**config.mk**
```make
export PLATFORM = ihp-sg13g2
export DESIGN_NAME = e1_ts_demux
export DESIGN_NICKNAME = d
export VERILOG_FILES = /design/src/rtl/e1_pkg.sv /design/src/rtl/e1_bitpos_cnt.sv /design/src/rtl/e1_ts_demux.sv
export SDC_FILE = /design/constraint.sdc
export NUM_CORES = 1
export LEC_CHECK = 0
export BUFFER_PORTS_ARGS = -buffer_cell sg13g2_buf_2
export CAP_MARGIN = 10
export CORE_ASPECT_RATIO = 1.1
export CORE_MARGIN = 17
export CORE_UTILIZATION = 40
export DETAILED_ROUTE_END_ITERATION = 8
export PLACE_DENSITY_LB_ADDON = 0.12
export REMOVE_ABC_BUFFERS = 1
export SETUP_SLACK_MARGIN = 0.5
export SLEW_MARGIN = 20
export SYNTH_ARGS = -nofsm -noshare
export SYNTH_HDL_FRONTEND = slang
export SYNTH_SLANG_ARGS = --single-unit
```
**constraint.sdc**
```tcl
create_clock -name clk -period 1.5 [get_ports clk]
set_input_delay 0.15 -clock clk [delete_from_list [all_inputs] [get_ports clk]]
set_output_delay 0.15 -clock clk [all_outputs]
set_load 0.03 [all_outputs]
```
**src/rtl/e1_pkg.sv**
```systemverilog
// ---------------------------------------------------------------------------
// e1_pkg
//   Shared E1 framing constants and types used by the receive-side blocks.
//   E1_TS_PER_FRAME   : timeslots per 256-bit frame
//   E1_BITS_PER_FRAME : bits per frame
//   E1_FAS            : frame alignment word carried in TS0 of even frames
//   E1_MFAS           : multiframe position of the frame carrying the MF start
//   e1_ts_t           : timeslot index 0..31
// ---------------------------------------------------------------------------
package e1_pkg;

  localparam int unsigned E1_TS_PER_FRAME   = 32;
  localparam int unsigned E1_BITS_PER_FRAME = 256;
  localparam logic [7:0]  E1_FAS            = 8'h1B;
  localparam logic [3:0]  E1_MFAS           = 4'b0000;

  typedef logic [$clog2(E1_TS_PER_FRAME)-1:0] e1_ts_t;

endpackage

```
**src/rtl/e1_bitpos_cnt.sv**
```systemverilog
// ---------------------------------------------------------------------------
// e1_bitpos_cnt
//   Bit position counter within an E1 frame, with realignment on an
//   off-position frame_start.
//   clk_i         : system clock
//   rst_ni        : synchronous active-low reset
//   bit_en_i      : one strobe per E1 bit period
//   frame_start_i : the bit presented with this strobe is bit 7 of TS0
//   bitpos_o      : position (0..255) of the bit presented with bit_en_i
//   wrap_o        : frame boundary crossed on this strobe (natural or forced)
//   slip_o        : frame_start_i arrived off position 0 on this strobe
// ---------------------------------------------------------------------------
module e1_bitpos_cnt
  import e1_pkg::*;
(
  input  logic       clk_i,
  input  logic       rst_ni,
  input  logic       bit_en_i,
  input  logic       frame_start_i,
  output logic [7:0] bitpos_o,
  output logic       wrap_o,
  output logic       slip_o
);

  logic [7:0] bitpos_q, bitpos_d;
  logic       realign;
  logic       at_last;

  always_comb begin
    at_last  = (bitpos_q == 8'(E1_BITS_PER_FRAME - 1));
    realign  = bit_en_i && frame_start_i && (bitpos_q != '0);
    bitpos_d = bitpos_q;
    // The realigning bit itself occupies position 0, so the next bit is 1.
    if (realign) begin
      bitpos_d = 8'd1;
    end else if (bit_en_i) begin
      bitpos_d = bitpos_q + 8'd1;
    end
  end

  always_ff @(posedge clk_i) begin
    if (!rst_ni) begin
      bitpos_q <= '0;
    end else begin
      bitpos_q <= bitpos_d;
    end
  end

  assign bitpos_o = bitpos_q;
  assign wrap_o   = bit_en_i && (at_last || realign);
  assign slip_o   = realign;

endmodule

```
**src/rtl/e1_ts_demux.sv**
```systemverilog
// ---------------------------------------------------------------------------
// e1_ts_demux
//   Receive-side E1 timeslot extractor. Deserialises the bitstream into
//   32 timeslot bytes per frame, tags each with timeslot and multiframe
//   position, and releases bytes only while frame alignment holds.
//   clk, rst_n   : clock, synchronous active-low reset
//   bit_en, din  : bit strobe and serial data (MSB first)
//   frame_start  : with bit_en, din carries bit 7 of TS0
//   mf_start     : with frame_start, this frame is multiframe frame 0
//   sync         : frame alignment held
//   syncmulti    : multiframe alignment held
//   ts_data      : completed timeslot byte
//   ts_num       : timeslot index of ts_data
//   frame_num    : multiframe frame index of ts_data (0 without syncmulti)
//   ts_valid     : one-cycle pulse, byte outputs valid
//   fas_err      : one-cycle pulse with ts_valid, even-frame TS0 mismatch
//   slip         : one-cycle pulse, frame_start off expected position
//   slip_cnt     : saturating slip count
// ---------------------------------------------------------------------------
module e1_ts_demux
  import e1_pkg::*;
#(
  parameter logic [7:0]  FAS_WORD  = E1_FAS,
  parameter int unsigned MF_FRAMES = 16
) (
  input  logic       clk,
  input  logic       rst_n,
  input  logic       bit_en,
  input  logic       din,
  input  logic       frame_start,
  input  logic       mf_start,
  input  logic       sync,
  input  logic       syncmulti,
  output logic [7:0] ts_data,
  output logic [4:0] ts_num,
  output logic [3:0] frame_num,
  output logic       ts_valid,
  output logic       fas_err,
  output logic       slip,
  output logic [7:0] slip_cnt
);

  logic [7:0] bitpos;
  logic       wrap;
  logic       slip_now;

  e1_bitpos_cnt u_bitpos (
    .clk_i         (clk),
    .rst_ni        (rst_n),
    .bit_en_i      (bit_en),
    .frame_start_i (frame_start),
    .bitpos_o      (bitpos),
    .wrap_o        (wrap),
    .slip_o        (slip_now)
  );

  logic [7:0] shreg_q, shreg_d;
  logic       fpar_q, fpar_d;
  logic [3:0] mfc_q, mfc_d;
  logic [7:0] slip_cnt_q, slip_cnt_d;
  logic [7:0] ts_data_q;
  e1_ts_t     ts_num_q;
  logic [3:0] frame_num_q;
  logic       ts_valid_q, fas_err_q, slip_q;

  logic       byte_done, emit, fas_bad, mf_clr;

  always_comb begin
    shreg_d   = {shreg_q[6:0], din};
    // A realign on a byte boundary discards that byte.
    byte_done = bit_en && (bitpos[2:0] == 3'd7) && !slip_now;
    emit      = byte_done && sync;
    fas_bad   = emit && (bitpos[7:3] == '0) && !fpar_q &&
                (shreg_d[6:0] != FAS_WORD[6:0]);
    mf_clr    = bit_en && frame_start && mf_start;

    // mf_start takes priority over a coincident (forced) frame wrap.
    fpar_d = fpar_q;
    mfc_d  = mfc_q;
    if (mf_clr) begin
      fpar_d = 1'b0;
      mfc_d  = E1_MFAS;
    end else if (wrap) begin
      fpar_d = ~fpar_q;
      mfc_d  = (mfc_q == 4'(MF_FRAMES - 1)) ? '0 : mfc_q + 4'd1;
    end

    slip_cnt_d = slip_cnt_q;
    if (slip_now && (slip_cnt_q != '1)) begin
      slip_cnt_d = slip_cnt_q + 8'd1;
    end
  end

  always_ff @(posedge clk) begin
    if (!rst_n) begin
      shreg_q     <= '0;
      fpar_q      <= 1'b0;
      mfc_q       <= '0;
      slip_cnt_q  <= '0;
      ts_data_q   <= '0;
      ts_num_q    <= '0;
      frame_num_q <= '0;
      ts_valid_q  <= 1'b0;
      fas_err_q   <= 1'b0;
      slip_q      <= 1'b0;
    end else begin
      if (bit_en) begin
        shreg_q <= shreg_d;
      end
      fpar_q     <= fpar_d;
      mfc_q      <= mfc_d;
      slip_cnt_q <= slip_cnt_d;
      ts_valid_q <= emit;
      fas_err_q  <= fas_bad;
      slip_q     <= slip_now;
      // Byte outputs hold their last released value while out of sync.
      if (emit) begin
        ts_data_q   <= shreg_d;
        ts_num_q    <= bitpos[7:3];
        frame_num_q <= syncmulti ? mfc_q : '0;
      end
    end
  end

  assign ts_data   = ts_data_q;
  assign ts_num    = ts_num_q;
  assign frame_num = frame_num_q;
  assign ts_valid  = ts_valid_q;
  assign fas_err   = fas_err_q;
  assign slip      = slip_q;
  assign slip_cnt  = slip_cnt_q;

endmodule
```
**ihp-sg13g2_excerpts/config.mk**
```make
# From ihp-sg13g2/config.mk (excerpt)
# A value set with ?= is a default, which the design's own settings replace.
export DONT_USE_CELLS += \
sg13g2_lgcp_1 \
sg13g2_sighold \
sg13g2_slgcp_1 \
sg13g2_dfrbp_2
export IO_PLACER_V ?= Metal2
export IO_PLACER_H ?= Metal3
export CORE_MARGIN ?= 17.5
export PLACE_DENSITY ?= 0.65
export MIN_ROUTING_LAYER    ?= Metal2
export MAX_ROUTING_LAYER    ?= Metal5
```
**ihp-sg13g2_excerpts/tech.lef**
```lef
# From ihp-sg13g2/lef/sg13g2_tech.lef (excerpt)
LAYER Metal2
  TYPE ROUTING ;
  DIRECTION VERTICAL ;
  PITCH 0.48 ;
  WIDTH 0.20 ;
END Metal2
LAYER Metal3
  TYPE ROUTING ;
  DIRECTION HORIZONTAL ;
  PITCH 0.42 ;
  WIDTH 0.20 ;
END Metal3
LAYER Metal4
  TYPE ROUTING ;
  DIRECTION VERTICAL ;
  PITCH 0.48 ;
  WIDTH 0.20 ;
END Metal4
LAYER Metal5
  TYPE ROUTING ;
  DIRECTION HORIZONTAL ;
  PITCH 0.42 ;
  WIDTH 0.20 ;
END Metal5
# From ihp-sg13g2/lef/sg13g2_stdcell.lef (excerpt)
SITE CoreSite
  CLASS CORE ;
  SIZE 0.48 BY 3.78 ;
END CoreSite
```
**ihp-sg13g2_excerpts/setRC.tcl**
```tcl
# From ihp-sg13g2/setRC.tcl (excerpt)
# kohm/um and pF/um, for estimates until the routed wires are extracted.
set_layer_rc -layer Metal2 -resistance 2.53519E-03 -capacitance 1.69121E-04
set_layer_rc -layer Metal3 -resistance 1.54329E-03 -capacitance 1.82832E-04
set_layer_rc -layer Metal4 -resistance 6.31424E-04 -capacitance 1.66454E-04
set_layer_rc -layer Metal5 -resistance 6.84051E-04 -capacitance 8.57431E-05
set_wire_rc -signal -resistance 2.07259E-03 -capacitance 1.73072E-04
set_wire_rc -clock -resistance 2.48603E-03 -capacitance 1.44812E-04
```
**ihp-sg13g2_excerpts/cells.lib**
```liberty
/* Parts of the Liberty data used for synthesis and timing (excerpt, values as in the source).
   Cells: for some kinds of gate, the type with the most instances after synthesis (run 1). Some
   cells of the worst setup path after layout (run 1) are included. Delay tables are given for some
   arcs of that path, cut to the rows and columns near its slews and loads. Of an arc's conditions,
   only those that set its delay on the path are kept. Everything else is left out. */
/* ihp-sg13g2/lib/sg13g2_stdcell_typ_1p20V_25C.lib */
library (sg13g2_stdcell_typ_1p20V_25C) {
  delay_model : table_lookup;
  capacitive_load_unit (1,pf);
  leakage_power_unit : "1pW";
  time_unit : "1ns";
  voltage_unit : "1V";
  nom_temperature : 25;
  nom_voltage : 1.2;
  operating_conditions (sg13g2_stdcell_typ_1p20V_25C) {
    process : 1;
    temperature : 25;
    voltage : 1.2;
  }
  lu_table_template (TIMING_DELAY_7x7ds1) {
    variable_1 : input_net_transition;
    variable_2 : total_output_net_capacitance;
  }
  cell (sg13g2_a221oi_1) {
    area : 14.5152;
    pin (Y) {
      direction : "output";
      function : "!((A1*A2)+(B1*B2)+C1)";
      max_capacitance : 0.3;
      timing () {
        related_pin : "A2";
        timing_sense : negative_unate;
        timing_type : combinational;
        when : "(A1 * !B1 * !B2 * !C1)";
        cell_fall (TIMING_DELAY_7x7ds1) {
          index_1 ("0.0186, 0.0966");
          index_2 ("0.001, 0.0234");
          values ( \
            "0.0552026, 0.155315", \
            "0.0883934, 0.192661" \
          );
        }
      }
    }
    pin (A1) {
      direction : "input";
      capacitance : 0.00296655;
      rise_capacitance : 0.00294125;
      fall_capacitance : 0.00299185;
    }
    pin (A2) {
      direction : "input";
      capacitance : 0.00300247;
      rise_capacitance : 0.00305076;
      fall_capacitance : 0.00295419;
    }
    pin (B1) {
      direction : "input";
      capacitance : 0.00292453;
      rise_capacitance : 0.00291621;
      fall_capacitance : 0.00293285;
    }
    pin (B2) {
      direction : "input";
      capacitance : 0.00302059;
      rise_capacitance : 0.00308525;
      fall_capacitance : 0.00295594;
    }
    pin (C1) {
      direction : "input";
      capacitance : 0.0028559;
      rise_capacitance : 0.00293337;
      fall_capacitance : 0.00277843;
    }
  }
  cell (sg13g2_and2_1) {
    area : 9.072;
    cell_leakage_power : 137.61;
    pin (X) {
      direction : "output";
      function : "(A*B)";
      max_capacitance : 0.3;
    }
    pin (A) {
      direction : "input";
      capacitance : 0.00254256;
      rise_capacitance : 0.00254437;
      fall_capacitance : 0.00254074;
    }
    pin (B) {
      direction : "input";
      capacitance : 0.00253612;
      rise_capacitance : 0.0025895;
      fall_capacitance : 0.00248274;
    }
  }
  cell (sg13g2_buf_2) {
    area : 9.072;
    pin (X) {
      direction : "output";
      function : "A";
      max_capacitance : 0.6;
      timing () {
        related_pin : "A";
        timing_sense : positive_unate;
        timing_type : combinational;
        cell_rise (TIMING_DELAY_7x7ds1) {
          index_1 ("0.0966, 0.174");
          index_2 ("0.001, 0.0468, 0.078");
          values ( \
            "0.0935084, 0.164723, 0.20844", \
            "0.117733, 0.190429, 0.234213" \
          );
        }
        cell_fall (TIMING_DELAY_7x7ds1) {
          index_1 ("0.0186, 0.0966, 0.174");
          index_2 ("0.001, 0.0468");
          values ( \
            "0.0610477, 0.122568", \
            "0.0973287, 0.160149", \
            "0.121182, 0.185907" \
          );
        }
      }
    }
    pin (A) {
      direction : "input";
      capacitance : 0.00261926;
      rise_capacitance : 0.002663;
      fall_capacitance : 0.00257552;
    }
  }
  cell (sg13g2_dfrbpq_1) {
    area : 48.9888;
    cell_leakage_power : 510.516;
    pin (Q) {
      direction : "output";
      function : "IQ";
      max_capacitance : 0.3;
    }
    pin (CLK) {
      direction : "input";
      capacitance : 0.00276968;
      rise_capacitance : 0.00296935;
      fall_capacitance : 0.00253673;
    }
    pin (D) {
      direction : "input";
      capacitance : 0.00141962;
      rise_capacitance : 0.00140953;
      fall_capacitance : 0.00142972;
    }
    pin (RESET_B) {
      direction : "input";
      capacitance : 0.00508666;
      rise_capacitance : 0.00509659;
      fall_capacitance : 0.00507838;
    }
    ff (IQ,IQN) {
      clear : "RESET_B'";
      clocked_on : "CLK";
      next_state : "D";
    }
  }
  cell (sg13g2_dfrbpq_2) {
    area : 50.8032;
    pin (Q) {
      direction : "output";
      function : "IQ";
      max_capacitance : 0.6;
      timing () {
        related_pin : "CLK";
        timing_sense : non_unate;
        timing_type : rising_edge;
        cell_fall (TIMING_DELAY_7x7ds1) {
          index_1 ("0.0186, 0.0966");
          index_2 ("0.001, 0.0468");
          values ( \
            "0.166796, 0.229169", \
            "0.204373, 0.266674" \
          );
        }
      }
    }
    pin (CLK) {
      direction : "input";
      capacitance : 0.00277906;
      rise_capacitance : 0.00297907;
      fall_capacitance : 0.00254571;
    }
    pin (D) {
      direction : "input";
      capacitance : 0.00142328;
      rise_capacitance : 0.00141333;
      fall_capacitance : 0.00143324;
    }
    pin (RESET_B) {
      direction : "input";
      capacitance : 0.00513072;
      rise_capacitance : 0.00514108;
      fall_capacitance : 0.00512209;
    }
    ff (IQ,IQN) {
      clear : "RESET_B'";
      clocked_on : "CLK";
      next_state : "D";
    }
  }
  cell (sg13g2_mux2_1) {
    area : 18.144;
    cell_leakage_power : 246.339;
    pin (X) {
      direction : "output";
      function : "(!S*A0)+(S*A1)";
      max_capacitance : 0.3;
      timing () {
        related_pin : "S";
        timing_sense : negative_unate;
        timing_type : combinational;
        when : "(A0 * !A1)";
        cell_fall (TIMING_DELAY_7x7ds1) {
          index_1 ("0.0186, 0.0966");
          index_2 ("0.001, 0.0234");
          values ( \
            "0.138607, 0.204684", \
            "0.171992, 0.237997" \
          );
        }
      }
    }
    pin (A0) {
      direction : "input";
      capacitance : 0.00278055;
      rise_capacitance : 0.00282301;
      fall_capacitance : 0.00273808;
    }
    pin (A1) {
      direction : "input";
      capacitance : 0.00288461;
      rise_capacitance : 0.0029269;
      fall_capacitance : 0.00284232;
    }
    pin (S) {
      direction : "input";
      capacitance : 0.00505031;
      rise_capacitance : 0.00509659;
      fall_capacitance : 0.00500403;
    }
  }
  cell (sg13g2_nand2_1) {
    area : 7.2576;
    cell_leakage_power : 81.2456;
    pin (Y) {
      direction : "output";
      function : "!(A*B)";
      max_capacitance : 0.3;
    }
    pin (A) {
      direction : "input";
      capacitance : 0.00288593;
      rise_capacitance : 0.00292764;
      fall_capacitance : 0.00284422;
    }
    pin (B) {
      direction : "input";
      capacitance : 0.00297812;
      rise_capacitance : 0.00309603;
      fall_capacitance : 0.0028602;
    }
  }
  cell (sg13g2_nand3_1) {
    area : 9.072;
    pin (Y) {
      direction : "output";
      function : "!(A*B*C)";
      max_capacitance : 0.3;
      timing () {
        related_pin : "C";
        timing_sense : negative_unate;
        timing_type : combinational;
        cell_rise (TIMING_DELAY_7x7ds1) {
          index_1 ("0.0186, 0.0966, 0.174");
          index_2 ("0.001, 0.0234");
          values ( \
            "0.0313866, 0.0958941", \
            "0.0617536, 0.139592", \
            "0.0792797, 0.175198" \
          );
        }
      }
    }
    pin (A) {
      direction : "input";
      capacitance : 0.00287977;
      rise_capacitance : 0.00291574;
      fall_capacitance : 0.0028438;
    }
    pin (B) {
      direction : "input";
      capacitance : 0.00300949;
      rise_capacitance : 0.00311491;
      fall_capacitance : 0.00290407;
    }
    pin (C) {
      direction : "input";
      capacitance : 0.00297917;
      rise_capacitance : 0.00310025;
      fall_capacitance : 0.00285809;
    }
  }
  cell (sg13g2_nor4_2) {
    area : 21.7728;
    pin (Y) {
      direction : "output";
      function : "!(A+B+C+D)";
      max_capacitance : 0.6;
      timing () {
        related_pin : "A";
        timing_sense : negative_unate;
        timing_type : combinational;
        cell_rise (TIMING_DELAY_7x7ds1) {
          index_1 ("0.0186, 0.0966, 0.174");
          index_2 ("0.001, 0.0468");
          values ( \
            "0.111204, 0.386114", \
            "0.13666, 0.41212", \
            "0.153314, 0.431654" \
          );
        }
      }
    }
    pin (A) {
      direction : "input";
      capacitance : 0.00575888;
      rise_capacitance : 0.00569235;
      fall_capacitance : 0.0058254;
    }
    pin (B) {
      direction : "input";
      capacitance : 0.00571716;
      rise_capacitance : 0.00569981;
      fall_capacitance : 0.0057345;
    }
    pin (C) {
      direction : "input";
      capacitance : 0.00567206;
      rise_capacitance : 0.00570015;
      fall_capacitance : 0.00564397;
    }
    pin (D) {
      direction : "input";
      capacitance : 0.00553397;
      rise_capacitance : 0.00571868;
      fall_capacitance : 0.00534926;
    }
  }
}
```
* The excerpt's cells in the synthesized netlist (run 1)
** Instances and area
- dfrbpq_1 :: number 48, area of all instances 2351.5 um^2
- and2_1 :: number 35, area of all instances 317.5 um^2
- mux2_1 :: number 21, area of all instances 381.0 um^2
- nand2_1 :: number 17, area of all instances 123.4 um^2
- nand3_1 :: number 9, area of all instances 81.6 um^2
- nor4_2 :: number 2, area of all instances 43.5 um^2
- a221oi_1 :: number 1, area of all instances 14.5 um^2
- buf_2 :: number 1, area of all instances 9.1 um^2
- types not in the excerpt (23) :: number 101, area of all instances 1014.2 um^2
- total :: number 235, area of all instances 4336.4 um^2

* Worst setup path after layout (run 1), arc by arc
With extracted wires. A load is pins plus wire; the timer also models wire resistance, so a delay can differ from the table's value at that load.
** Start of the path
- Path kind :: register to register
- Clock arrival at the launching flip-flop :: 0.2308 ns
** Arc by arc
- dfrbpq_2 :: pins CLK to Q, edge in and out rise to fall, input wire delay 0.0000 ns, slew at the input 0.0452 ns, fanout 4, load 0.0216 pF, cell delay 0.2073 ns, arrival at the output 0.4381 ns
- nor4_2 :: pins A to Y, edge in and out fall to rise, input wire delay 0.0006 ns, slew at the input 0.0457 ns, fanout 2, load 0.0116 pF, cell delay 0.1835 ns, arrival at the output 0.6223 ns
- buf_2 :: pins A to X, edge in and out rise to rise, input wire delay 0.0001 ns, slew at the input 0.1555 ns, fanout 3, load 0.0150 pF, cell delay 0.1341 ns, arrival at the output 0.7564 ns
- a221oi_1 :: pins A2 to Y, edge in and out rise to fall, input wire delay 0.0002 ns, slew at the input 0.0457 ns, fanout 1, load 0.0046 pF, cell delay 0.0828 ns, arrival at the output 0.8394 ns
- buf_2 :: pins A to X, edge in and out fall to fall, input wire delay 0.0000 ns, slew at the input 0.0761 ns, fanout 6, load 0.0267 pF, cell delay 0.1224 ns, arrival at the output 0.9619 ns
- nand3_1 :: pins C to Y, edge in and out fall to rise, input wire delay 0.0007 ns, slew at the input 0.0537 ns, fanout 1, load 0.0056 pF, cell delay 0.0594 ns, arrival at the output 1.0219 ns
- mux2_1 :: pins S to X, edge in and out rise to fall, input wire delay 0.0000 ns, slew at the input 0.0499 ns, fanout 1, load 0.0030 pF, cell delay 0.1578 ns, arrival at the output 1.1797 ns
** At the end point
- Arrival time :: 1.1797 ns
- Data required time :: 1.6204 ns
- Path slack :: 0.4406 ns

==> results of run 1 <==
## layout make-up
cell class | count | area (um^2)
fill | 619 | 5030
sequential | 48 | 2370
multi-input combinational | 170 | 1900
timing repair buffer | 73 | 666
tie | 48 | 348
clock buffer | 9 | 131
inverter | 5 | 27.2
## final timing paths
path | end | slack (ps) | cells past startpoint
worst min-delay path | shreg_q[0] | 100 | 3
worst max register to register | slip_cnt[2] | 440 | 6
worst min register to register | shreg_q[6] | 300 | 2
worst max-delay path | slip_cnt[2] | 440 | 6
## cell families (layout without fill, tap and decap cells)
family / after synthesis / after routing
AO/OA/AOI/OAI: 26 / 26
XOR/XNOR: 7 / 7
other: 1 / 48
buffers and inverters: 16 / 87
flip-flops: 48 / 48
multiplexers: 21 / 21
AND/OR/NAND/NOR: 116 / 116
## flip-flops by register name, indices dropped and copies added (netlist names)
register	flops
fpar_q	1
frame_num	4
slip	1
shreg_q	7
u_bitpos.bitpos_o	8
mfc_q	4
ts_data	8
slip_cnt	8
ts_valid	1
fas_err	1
ts_num	5
## cells in the mapped netlist
cell type,count
dfrbpq_1,48
and2_1,35
mux2_1,21
nand2_1,17
nor2_1,16
a21oi_1,14
buf_1,9
nand3_1,9
and3_1,7
nand2b_1,7
o21ai_1,6
xor2_1,6
and4_1,5
inv_1,5
nor3_1,5
a21o_1,4
nand4_1,4
and3_2,2
nor4_2,2
or4_1,2
a21oi_2,1
a221oi_1,1
buf_2,1
buf_8,1
nand2_2,1
nand3b_1,1
nor2_2,1
nor4_1,1
or3_1,1
tiehi,1
xnor2_1,1
## metal layers
metal | vias to the layer above | routed length (um)
Metal3 | 22 | 3360
Metal1 | 1039 | -
Metal2 | 819 | 3880
Metal5 | - | 0
Metal4 | 0 | 114
## critical path, stage by stage (launching register included)
cell and delay (ps):
dfrbpq_2 210, nor4_2 180, buf_2 130, a221oi_1 80, buf_2 120, nand3_1 60, mux2_1 160
## power by group
part	internal [mW]	switching, mW	total [mW]
logic	0.0380	0.0661	0.104
registers	1.74	0.00817	1.75
clock network	0.221	0.269	0.490
## through the flow
| step | worst slack, ps | cells | utilization (%) | total power [mW] |
|---|---|---|---|---|
| 2_1_floorplan | 218 | 271 | - | 1.82 |
| 3_3_place_gp | 240 | 321 | 47.9 | 1.86 |
| 3_5_place_dp | 180 | 321 | 47.9 | 1.86 |
| 4_1_cts | 447 | 345 | 51.1 | 2.36 |
| 5_1_grt | 351 | 353 | 52.0 | 2.43 |
| 6_report | 441 | 353 | 52.0 | 2.35 |
## cell usage in the layout (no fill, tap or decap), types with 2 or more instances in the layout
master and count:
buf_8 3, and4_1 4, a21o_1 3, nand4_1 4, nor2_2 9, buf_4 10
and3_2 2, nand3_1 9, xor2_1 6, and3_1 7, nor3_1 4, nand2_2 2
and2_1 35, a21oi_1 13, dfrbpq_2 8, o21ai_1 6, buf_1 25, nor2_1 8
a21oi_2 2, or4_1 2, nand2b_1 7, buf_2 44, inv_1 5, nand2_1 16
nor4_2 2, mux2_1 21, dfrbpq_1 40, tiehi 48
## what timing repair did
item | in CTS | in global routing
setup endpoints to repair | 39 | 39
setup buffers | 15 | 8
pin swaps | 12 | 15
resized for setup | 26 | 11
==> flow_summary_export.csv, run 1 <==
group,metric,value,unit
outcome,status,"finished clean",
grt,grt_pass1_vias,1974,
detailed_routing,postRouteWirelength,7.36,mm
timing,fmax,944,MHz
placed_design,numPortBuffers,35,
placed_design,placed_area,5010,um^2
grt,grt_max_degree,9,
detailed_routing,drt_iter0_drc,86,
timing,finalSetupTns,0,ps
cts,insertion_delay,230,ps
grt,use_metal4,0.0252,%
detailed_routing,num_vias,1880,
critical_path,cp_max_fo,6,
detailed_routing,wl_per_cell,20.8,um
die,start_util,41.4,%
timing,relSlewSlack,91.8,%
critical_path,arrival,1180,ps
critical_path,critPathLaunch,"u_bitpos.bitpos_o[6]",
logic_synthesis,avgSynthCellArea,18.5,um^2
logic_synthesis,synth_top_area_share,54.2,%
grt,metal3_usage,9.10,%
die,die_w,133,um
logic_synthesis,yosys.area.top_type,"dfrbpq_1",
cts,numCtsBuffers,9,
timing,min_period_over_period,70.6,%
logic_synthesis,synth_compound_area_share,6.03,%
grt,grt.metal2_usage,14.4,%
grt,grt.overflow.total,0,
grt,track_usage,5.72,%
logic_synthesis,synth_seq_cells,48,
die,tap_cells,0,
power_and_ir_drop,max-vdd-ir-drop,2900,uV
cts,cts_hold_buf,0,
die,core-area,10500,um^2
cts,root_buffer,"buf_4",
cells_and_area,area_growth,25.4,%
power_and_ir_drop,power_density,431,nW/um^2
logic_synthesis,syn_area,4340,um^2
logic_synthesis,yosys_warnings,1,
logic_synthesis,synthSimpleGateAreaFrac,25.6,%
grt,antenna_found_initial,0,
critical_path,crit_path_end_kind,"flop",
placed_design,gp_congestion,0.494,
logic_synthesis,synth-xor-area-share,2.34,%
worst_hold_path,hold_class,"input pin to flop",
logic_synthesis,syn_inst,235,
die,io_pins,36,
placed_design,hpwl,5.47,mm
power_and_ir_drop,power_leakage,335,nW
die,num_rows,28,
detailed_routing,via_per_inst,5.33,
logic_synthesis,ys_seq_area_share,54.2,%
critical_path,setup.worst_path.class,"flop to flop",
timing,slew_viol_final,0,
cells_and_area,final_cell_area,5440,um^2
detailed_routing,ant_nets,0,
cells_and_area,n_antenna_cell,0,
logic_synthesis,yosysUniqueCellTypes,31,
critical_path,reg2reg_from,"u_bitpos.bitpos_o[6]",
timing,hold_violations,0,
timing,skew,3.13,ps
logic_synthesis,synthMuxAreaShare,8.79,%
timing,layout_min_cycle_time,1060,ps
cts,clk_path_buf_depth,2,
detailed_routing,drc_errors,0,
cts,numClockSinks,48,
critical_path,worstSetupStartpointType,"flop",
logic_synthesis,ys_top_cells_by_area,"dfrbpq_1 (54%), mux2_1 (8.8%), and2_1 (7.3%)",
logic_synthesis,synth_comb_area_leader,"simple AND/OR/NAND/NOR gates",
die,die_area,19100,um^2
timing,rsz0062_at_grt,"yes",
grt,grt.busiest_layer,"Metal2",
die,die_h,143,um
timing,hold_ws,103,ps
cts,clkTransAtPathRegs,50,ps
cells_and_area,layout-drive-gt1-share,24.1,%
timing,setup_viol,0,
run,drv_cap,0,
critical_path,required,1620,ps
detailed_routing,first_pass_iters,4,
cts,cts_max_level,3,
cells_and_area,fin_nets,363,
grt,grt_pass1_wl,12.0,mm
worst_hold_path,hold_start,"din",
timing,tightest_slew,206,ps
timing,drv_fanout,0,
cts,cts_tree,"built",
Power figures use the tool's default switching activity.
==> run 2, diff against run 1 <==
Clock period 1.5 ns to 0.99 ns, I/O delays scaled along.
==> run 2 against run 1 <==
Largest power group unchanged. Power up 54%. Clock skew rose by 1.4 ps. Clock-buffer cell count stayed put. Clock power grew 52%. Final cell count up 13%. Setup slack worse by 530 ps. First-iteration DRC count rose by 13%. Global-route usage up 0.63 points. Combinational power up 110%. Register-to-register slack got worse by 530 ps. Fmax down 2.1%. The flow now finishes with violations (negative setup slack).
==> flow_summary_export.csv, run 2 (synthesis results as in run 1) <==
group,metric,value,unit
cells_and_area,final_cell_mix,"tiehi (48), buf_1 (47), dfrbpq_2 (39), buf_8 (39), and2_1 (35)",
grt,track_usage,6.35,%
cts,numCtsBuffers,9,
cells_and_area,fin_util,63.9,%
cells_and_area,fin_nets,410,
power_and_ir_drop,max-vdd-ir-drop,3760,uV
die,io_pins,36,
outcome,violations,"negative setup slack",
critical_path,worstSetupStartpointType,"flop",
timing,finalSetupTns,-2130,ps
timing,setup_viol,38,
critical_path,cpMaxStageDelayCell,"dfrbpq_2",
cells_and_area,n_fill_cell,539,
timing,drv_fanout,0,
critical_path,setup.worst_path.class,"flop to flop",
power_and_ir_drop,power_leakage,292,nW
grt,antenna_found_initial,0,
critical_path,rrSetupSlack,-90,ps
worst_hold_path,hold_class,"input pin to flop",
timing,hold_ws,57.1,ps
detailed_routing,via_per_inst,5.10,
timing,setup_ws,-92.2,ps
worst_hold_path,hold_start,"din",
grt,grt_pass1_wl,13.4,mm
cts,clkTransAtPathRegs,40,ps
placed_design,gp_congestion,0.483,
outcome,status,"complete, but fails checks",
detailed_routing,drt_iter0_drc,97,
die,die_area,19100,um^2
critical_path,cp_max_fo,4,
detailed_routing,num_vias,2039,
timing,slew_viol_final,0,
run,drv_cap,0,
die,start_util,41.4,%
placed_design,placed_area,5310,um^2
cells_and_area,final_cell_area,6690,um^2
critical_path,arrival,1200,ps
power_and_ir_drop,power_density,541,nW/um^2
cells_and_area,fin_cells,400,
cts,cts_max_level,3,
timing,fmax,924,MHz
critical_path,reg2reg_depth,7,
critical_path,crit_path_frequent_cell,"buf_2",
cells_and_area,layout-drive-gt1-share,36.3,%
timing,tightest_slew,201,ps
critical_path,r2r-end,"ts_data[1]",
cells_and_area,mostFrequentLayoutCell,"tiehi",
placed_design,preCtsSetupSlack,-134,ps
critical_path,required,1110,ps
detailed_routing,ant_nets,0,
detailed_routing,first_pass_iters,4,
cts,clk_path_buf_depth,2,
timing,min_period_over_period,109,%
detailed_routing,wl_per_cell,20.8,um
detailed_routing,postRouteWirelength,8.32,mm
cells_and_area,seq_area,2420,um^2
cells_and_area,n_antenna_cell,0,
timing,relSlewSlack,92.0,%
grt,grt_pass1_vias,2129,
timing,skew,4.54,ps
cts,numClockSinks,48,
timing,hold_violations,0,
critical_path,reg2reg_from,"u_bitpos.bitpos_o[0]",
die,die_h,143,um
placed_design,dp.cells,355,
timing,layout_min_cycle_time,1080,ps
cells_and_area,area_growth,54.2,%
cts,cts_tree,"built",
grt,grt_max_degree,9,
die,core-area,10500,um^2
critical_path,crit_path_end_kind,"flop",
worst_hold_path,hold_end,"shreg_q[0]",
power_and_ir_drop,power,3.62,mW
worst_hold_path,holdPathStages,3,
cells_and_area,multiInputGateArea,1920,um^2
placed_design,hpwl,5.86,mm
die,die_w,133,um
detailed_routing,drc_errors,0,
critical_path,cp_cell_sequence,"buf_2 -> and4_2 -> nand2_2 -> nor2_2 -> buf_2 -> buf_8 -> mux2_1",
timing,rsz0062_at_grt,"yes",
critical_path,max_stage_delay,200,ps
die,num_rows,28,
cts,root_buffer,"buf_4",
placed_design,numPortBuffers,35,
cts,insertion_delay,230,ps
die,tap_cells,0,
grt,grt.overflow.total,0,
-- run 2: cell count changes in the layout (fill, tap and decap cells not counted), moves of 2 or more --
cell,before,now
nand2_1,16,14
buf_8,3,39
buf_2,44,25
a21oi_1,13,11
dfrbpq_1,40,9
buf_16,0,7
dfrbpq_2,8,39
buf_1,25,47
nand2_2,2,4
a21oi_2,2,4
-- run 2: cell type report --
type                       count  share of cell area [%]
inverter                       5                   0.407
multi-input combinational    170                    28.8
timing repair buffer         120                    27.4
clock buffer                   9                    1.95
tie                           48                    5.21
sequential                    48                    36.2
-- run 2: worst max path at each step --
stage	from	to	slack (ps)	cells past startpoint
after CTS	u_bitpos.bitpos_o[0]	ts_data[6]	-90	7
after global placement	u_bitpos.bitpos_o[2]	ts_data[1]	-120	5
after floorplan	u_bitpos.bitpos_o[7]	frame_num[0]	-290	4
final	u_bitpos.bitpos_o[0]	ts_data[1]	-90	7
after detailed placement	u_bitpos.bitpos_o[2]	ts_data[6]	-130	5
after global routing	u_bitpos.bitpos_o[0]	ts_data[1]	-160	6
-- run 2: worst max-delay path, delay by kind of cell (launching register included) --
kind,cells,cell delay (ps)
DFF,1,200
buffers and inverters,3,290
and+or+nand+nor,3,330
muxes,1,150
-- run 2: power breakdown --
part           switching [mW]  internal [mW]
combinational           0.116         0.0995
sequential             0.0104           2.65
clock                   0.411          0.334
-- run 2: layer usage --
metal | vias to the layer above | wire [um] | track usage [%]
Metal4 | 0 | 158 | 0
Metal2 | 878 | 4730 | 17.1
Metal3 | 29 | 3420 | 9.32
Metal1 | 1132 | - | -
Metal5 | - | 0 | 0
-- run 2: what timing repair did --
action,CTS,global route
gates resized for setup,112,47
hold buffers,0,0
endpoints found under the setup margin,76,76
pin swaps,12,25
setup buffers,25,11
==> run 3, diff against run 2 <==
Settings changed: ABC_AREA from default to 1.
==> run 3 against run 2 <==
The run still ends with negative setup slack unresolved. Fmax fell by 6.5%. Power up 0.14%. Synthesized cell count is 2.1% higher. Largest cell class unchanged. Largest power group unchanged. Highest routed layer unchanged.
==> flow_summary_export.csv, run 3 <==
group,metric,value,unit
cts,numCtsBuffers,9,
critical_path,max_stage_delay,190,ps
detailed_routing,first_pass_iters,4,
grt,grt_pass1_vias,2089,
power_and_ir_drop,power_leakage,253,nW
placed_design,numPortBuffers,35,
cells_and_area,n_antenna_cell,0,
detailed_routing,drc_errors,0,
timing,slew_viol_final,0,
die,die_w,129,um
grt,grt_max_degree,9,
timing,hold_violations,0,
logic_synthesis,yosysUniqueCellTypes,23,
critical_path,worstSetupStartpointType,"flop",
cells_and_area,mostFrequentLayoutCell,"buf_1",
cells_and_area,layout-drive-gt1-share,33.3,%
logic_synthesis,syn_area,3980,um^2
placed_design,hpwl,5.19,mm
critical_path,arrival,1260,ps
logic_synthesis,synth_common_cells,"dfrbpq_1 (48), nand2_1 (30), inv_1 (29)",
logic_synthesis,yosys.area.top_type,"dfrbpq_1",
cts,clkTransAtPathRegs,40,ps
outcome,status,"complete, but fails checks",
power_and_ir_drop,power_density,579,nW/um^2
critical_path,required,1100,ps
logic_synthesis,synth_seq_cells,48,
power_and_ir_drop,power,3.62,mW
die,die_area,17900,um^2
critical_path,setup.worst_path.class,"flop to flop",
grt,grt_pass1_wl,12.4,mm
logic_synthesis,synth_top_area_share,59.0,%
critical_path,cp_max_fo,8,
logic_synthesis,avgSynthCellArea,16.6,um^2
timing,layout_min_cycle_time,1160,ps
critical_path,crit_path_frequent_cell,"nand2_2",
logic_synthesis,synth_flop_cell,"dfrbpq_1",
grt,track_usage,6.19,%
placed_design,gp_congestion,0.470,
critical_path,critPathLaunch,"u_bitpos.bitpos_o[4]",
critical_path,reg2reg_depth,10,
detailed_routing,drt_iter0_drc,101,
logic_synthesis,syn_inst,240,
timing,setup_viol,40,
critical_path,reg2reg_from,"u_bitpos.bitpos_o[4]",
critical_path,endpoint,"u_bitpos.bitpos_o[7]",
detailed_routing,num_vias,2023,
cells_and_area,final_cell_mix,"buf_1 (82), tiehi (48), buf_8 (32)",
cts,numClockSinks,48,
detailed_routing,via_per_inst,4.72,
die,tap_cells,0,
die,io_pins,36,
logic_synthesis,yosys_warnings,1,
timing,setup_ws,-167,ps
detailed_routing,postRouteWirelength,7.72,mm
grt,grt.overflow.total,0,
critical_path,crit_path_end_kind,"flop",
outcome,violations,"negative setup slack",
critical_path,cpMaxStageDelayCell,"dfrbpq_1",
logic_synthesis,ys_top_cells_by_area,"dfrbpq_1 (59%), a21oi_1 (6.2%), o21ai_1 (6.2%)",
placed_design,preCtsSetupSlack,-179,ps
detailed_routing,wl_per_cell,18.0,um
detailed_routing,wl_metal3,2.88,mm
detailed_routing,metal2Wirelength,4.65,mm
logic_synthesis,ys_seq_area_share,59.0,%
critical_path,rrSetupSlack,-170,ps
cells_and_area,fin_nets,439,
critical_path,r2r-end,"u_bitpos.bitpos_o[7]",
detailed_routing,ant_nets,0,
worst_hold_path,hold_class,"input pin to flop",
cts,clk_path_buf_depth,2,
cts,insertion_delay,230,ps
timing,skew,4.78,ps
die,core-area,9650,um^2
cts,cts_hold_buf,0,
cts,root_buffer,"buf_4",
critical_path,cp_cell_sequence,"inv_2 -> nand2_2 -> nor4_2 -> nand2_1 -> nand2_2 -> buf_2 -> nand2_2 -> buf_1 -> buf_1 -> nor3_2",
die,start_util,41.3,%
timing,drv_fanout,0,
timing,rsz0062_at_grt,"yes",
timing,fmax,864,MHz
run,drv_cap,0,
cts,cts_max_level,3,
power_and_ir_drop,max-vdd-ir-drop,4580,uV
timing,relSlewSlack,91.4,%
cells_and_area,area_growth,57.1,%
timing,min_period_over_period,117,%
detailed_routing,wl_metal4,189,um
cts,cts_tree,"built",
grt,antenna_found_initial,0,
logic_synthesis,yosysMostFrequentCell,"dfrbpq_1",
die,num_rows,27,
timing,tightest_slew,216,ps
die,die_h,139,um
## run 3: cell types whose count changed after synthesis, sizes merged, moves of 12 or more
cell and change:
and2 -32, mux2 -21, inv +25, o21ai +21
a21oi +12, nand2 +14
## run 3: cell families (layout without fill, tap and decap cells)
family	after synthesis	count (layout)	synth area share (%)
buffers and inverters	38	180	7.33
other	1	48	0.182
AOI/OAI and AO/OA	54	54	12.3
DFF	48	48	59.0
xor gates and xnor gates	3	3	1.09
and+or+nand+nor	96	96	20.0
## run 3: metal layers
metal / global-route usage, % / part of all wire (%)
Metal5: 0 / 0
Metal2: 16.8 / 60
Metal3: 8.70 / 37
Metal4: 0 / 2.4
## run 3: area by class of cell
| type | count | area [um^2] |
|---|---|---|
| inverters | 30 | 189 |
| tie cells | 48 | 348 |
| clock buffers | 9 | 131 |
| fillers | 531 | 3390 |
| repair buffers | 141 | 1680 |
| flip-flops and latches | 48 | 2400 |
| multi-input cells | 153 | 1510 |
## run 3: timing repair
action                                  4_1_cts  5_1_grt
hold endpoints to repair                      0        0
gates resized for setup                     130       19
pin swaps                                    14        9
setup buffers                                38       11
endpoints found under the setup margin       73       75
## run 3: power by group
group / internal [mW] / switching (mW) / total, mW
clock: 0.334 / 0.407 / 0.741
sequential: 2.67 / 0.0171 / 2.69
combinational: 0.0749 / 0.122 / 0.197
## run 3: metrics by stage
stage | area, um^2 | utilization (%) | setup TNS [ps] | hold slack [ps] | std cells
final | 6260 | 64.8 | -4700 | 73.7 | 429
after global routing | 6260 | 64.8 | -8600 | 56.6 | 429
after CTS | 6040 | 62.6 | -4580 | 58.3 | 418
after detailed placement | 4980 | 51.6 | -4770 | 279 | 371
after global placement | 4980 | 51.6 | -3290 | 275 | 371
after floorplan | 4210 | - | -4990 | 170 | 279
## run 3: worst max-delay path, delay by kind of cell (launching register included)
family        cells  cell delay, ps
simple gates      6             560
buf+inv           4             290
flops             1             190
## run 3: worst min path at each step
stage	to	cells after the start	slack, ps	from
floorplan	shreg_q[2]	1	170	bit_en
global placement	ts_data[7]	2	270	ts_data[7]
detailed placement	ts_data[7]	2	280	ts_data[7]
CTS	frame_num[2]	3	60	syncmulti
global route	frame_num[2]	3	60	syncmulti
finish	frame_num[2]	3	70	syncmulti
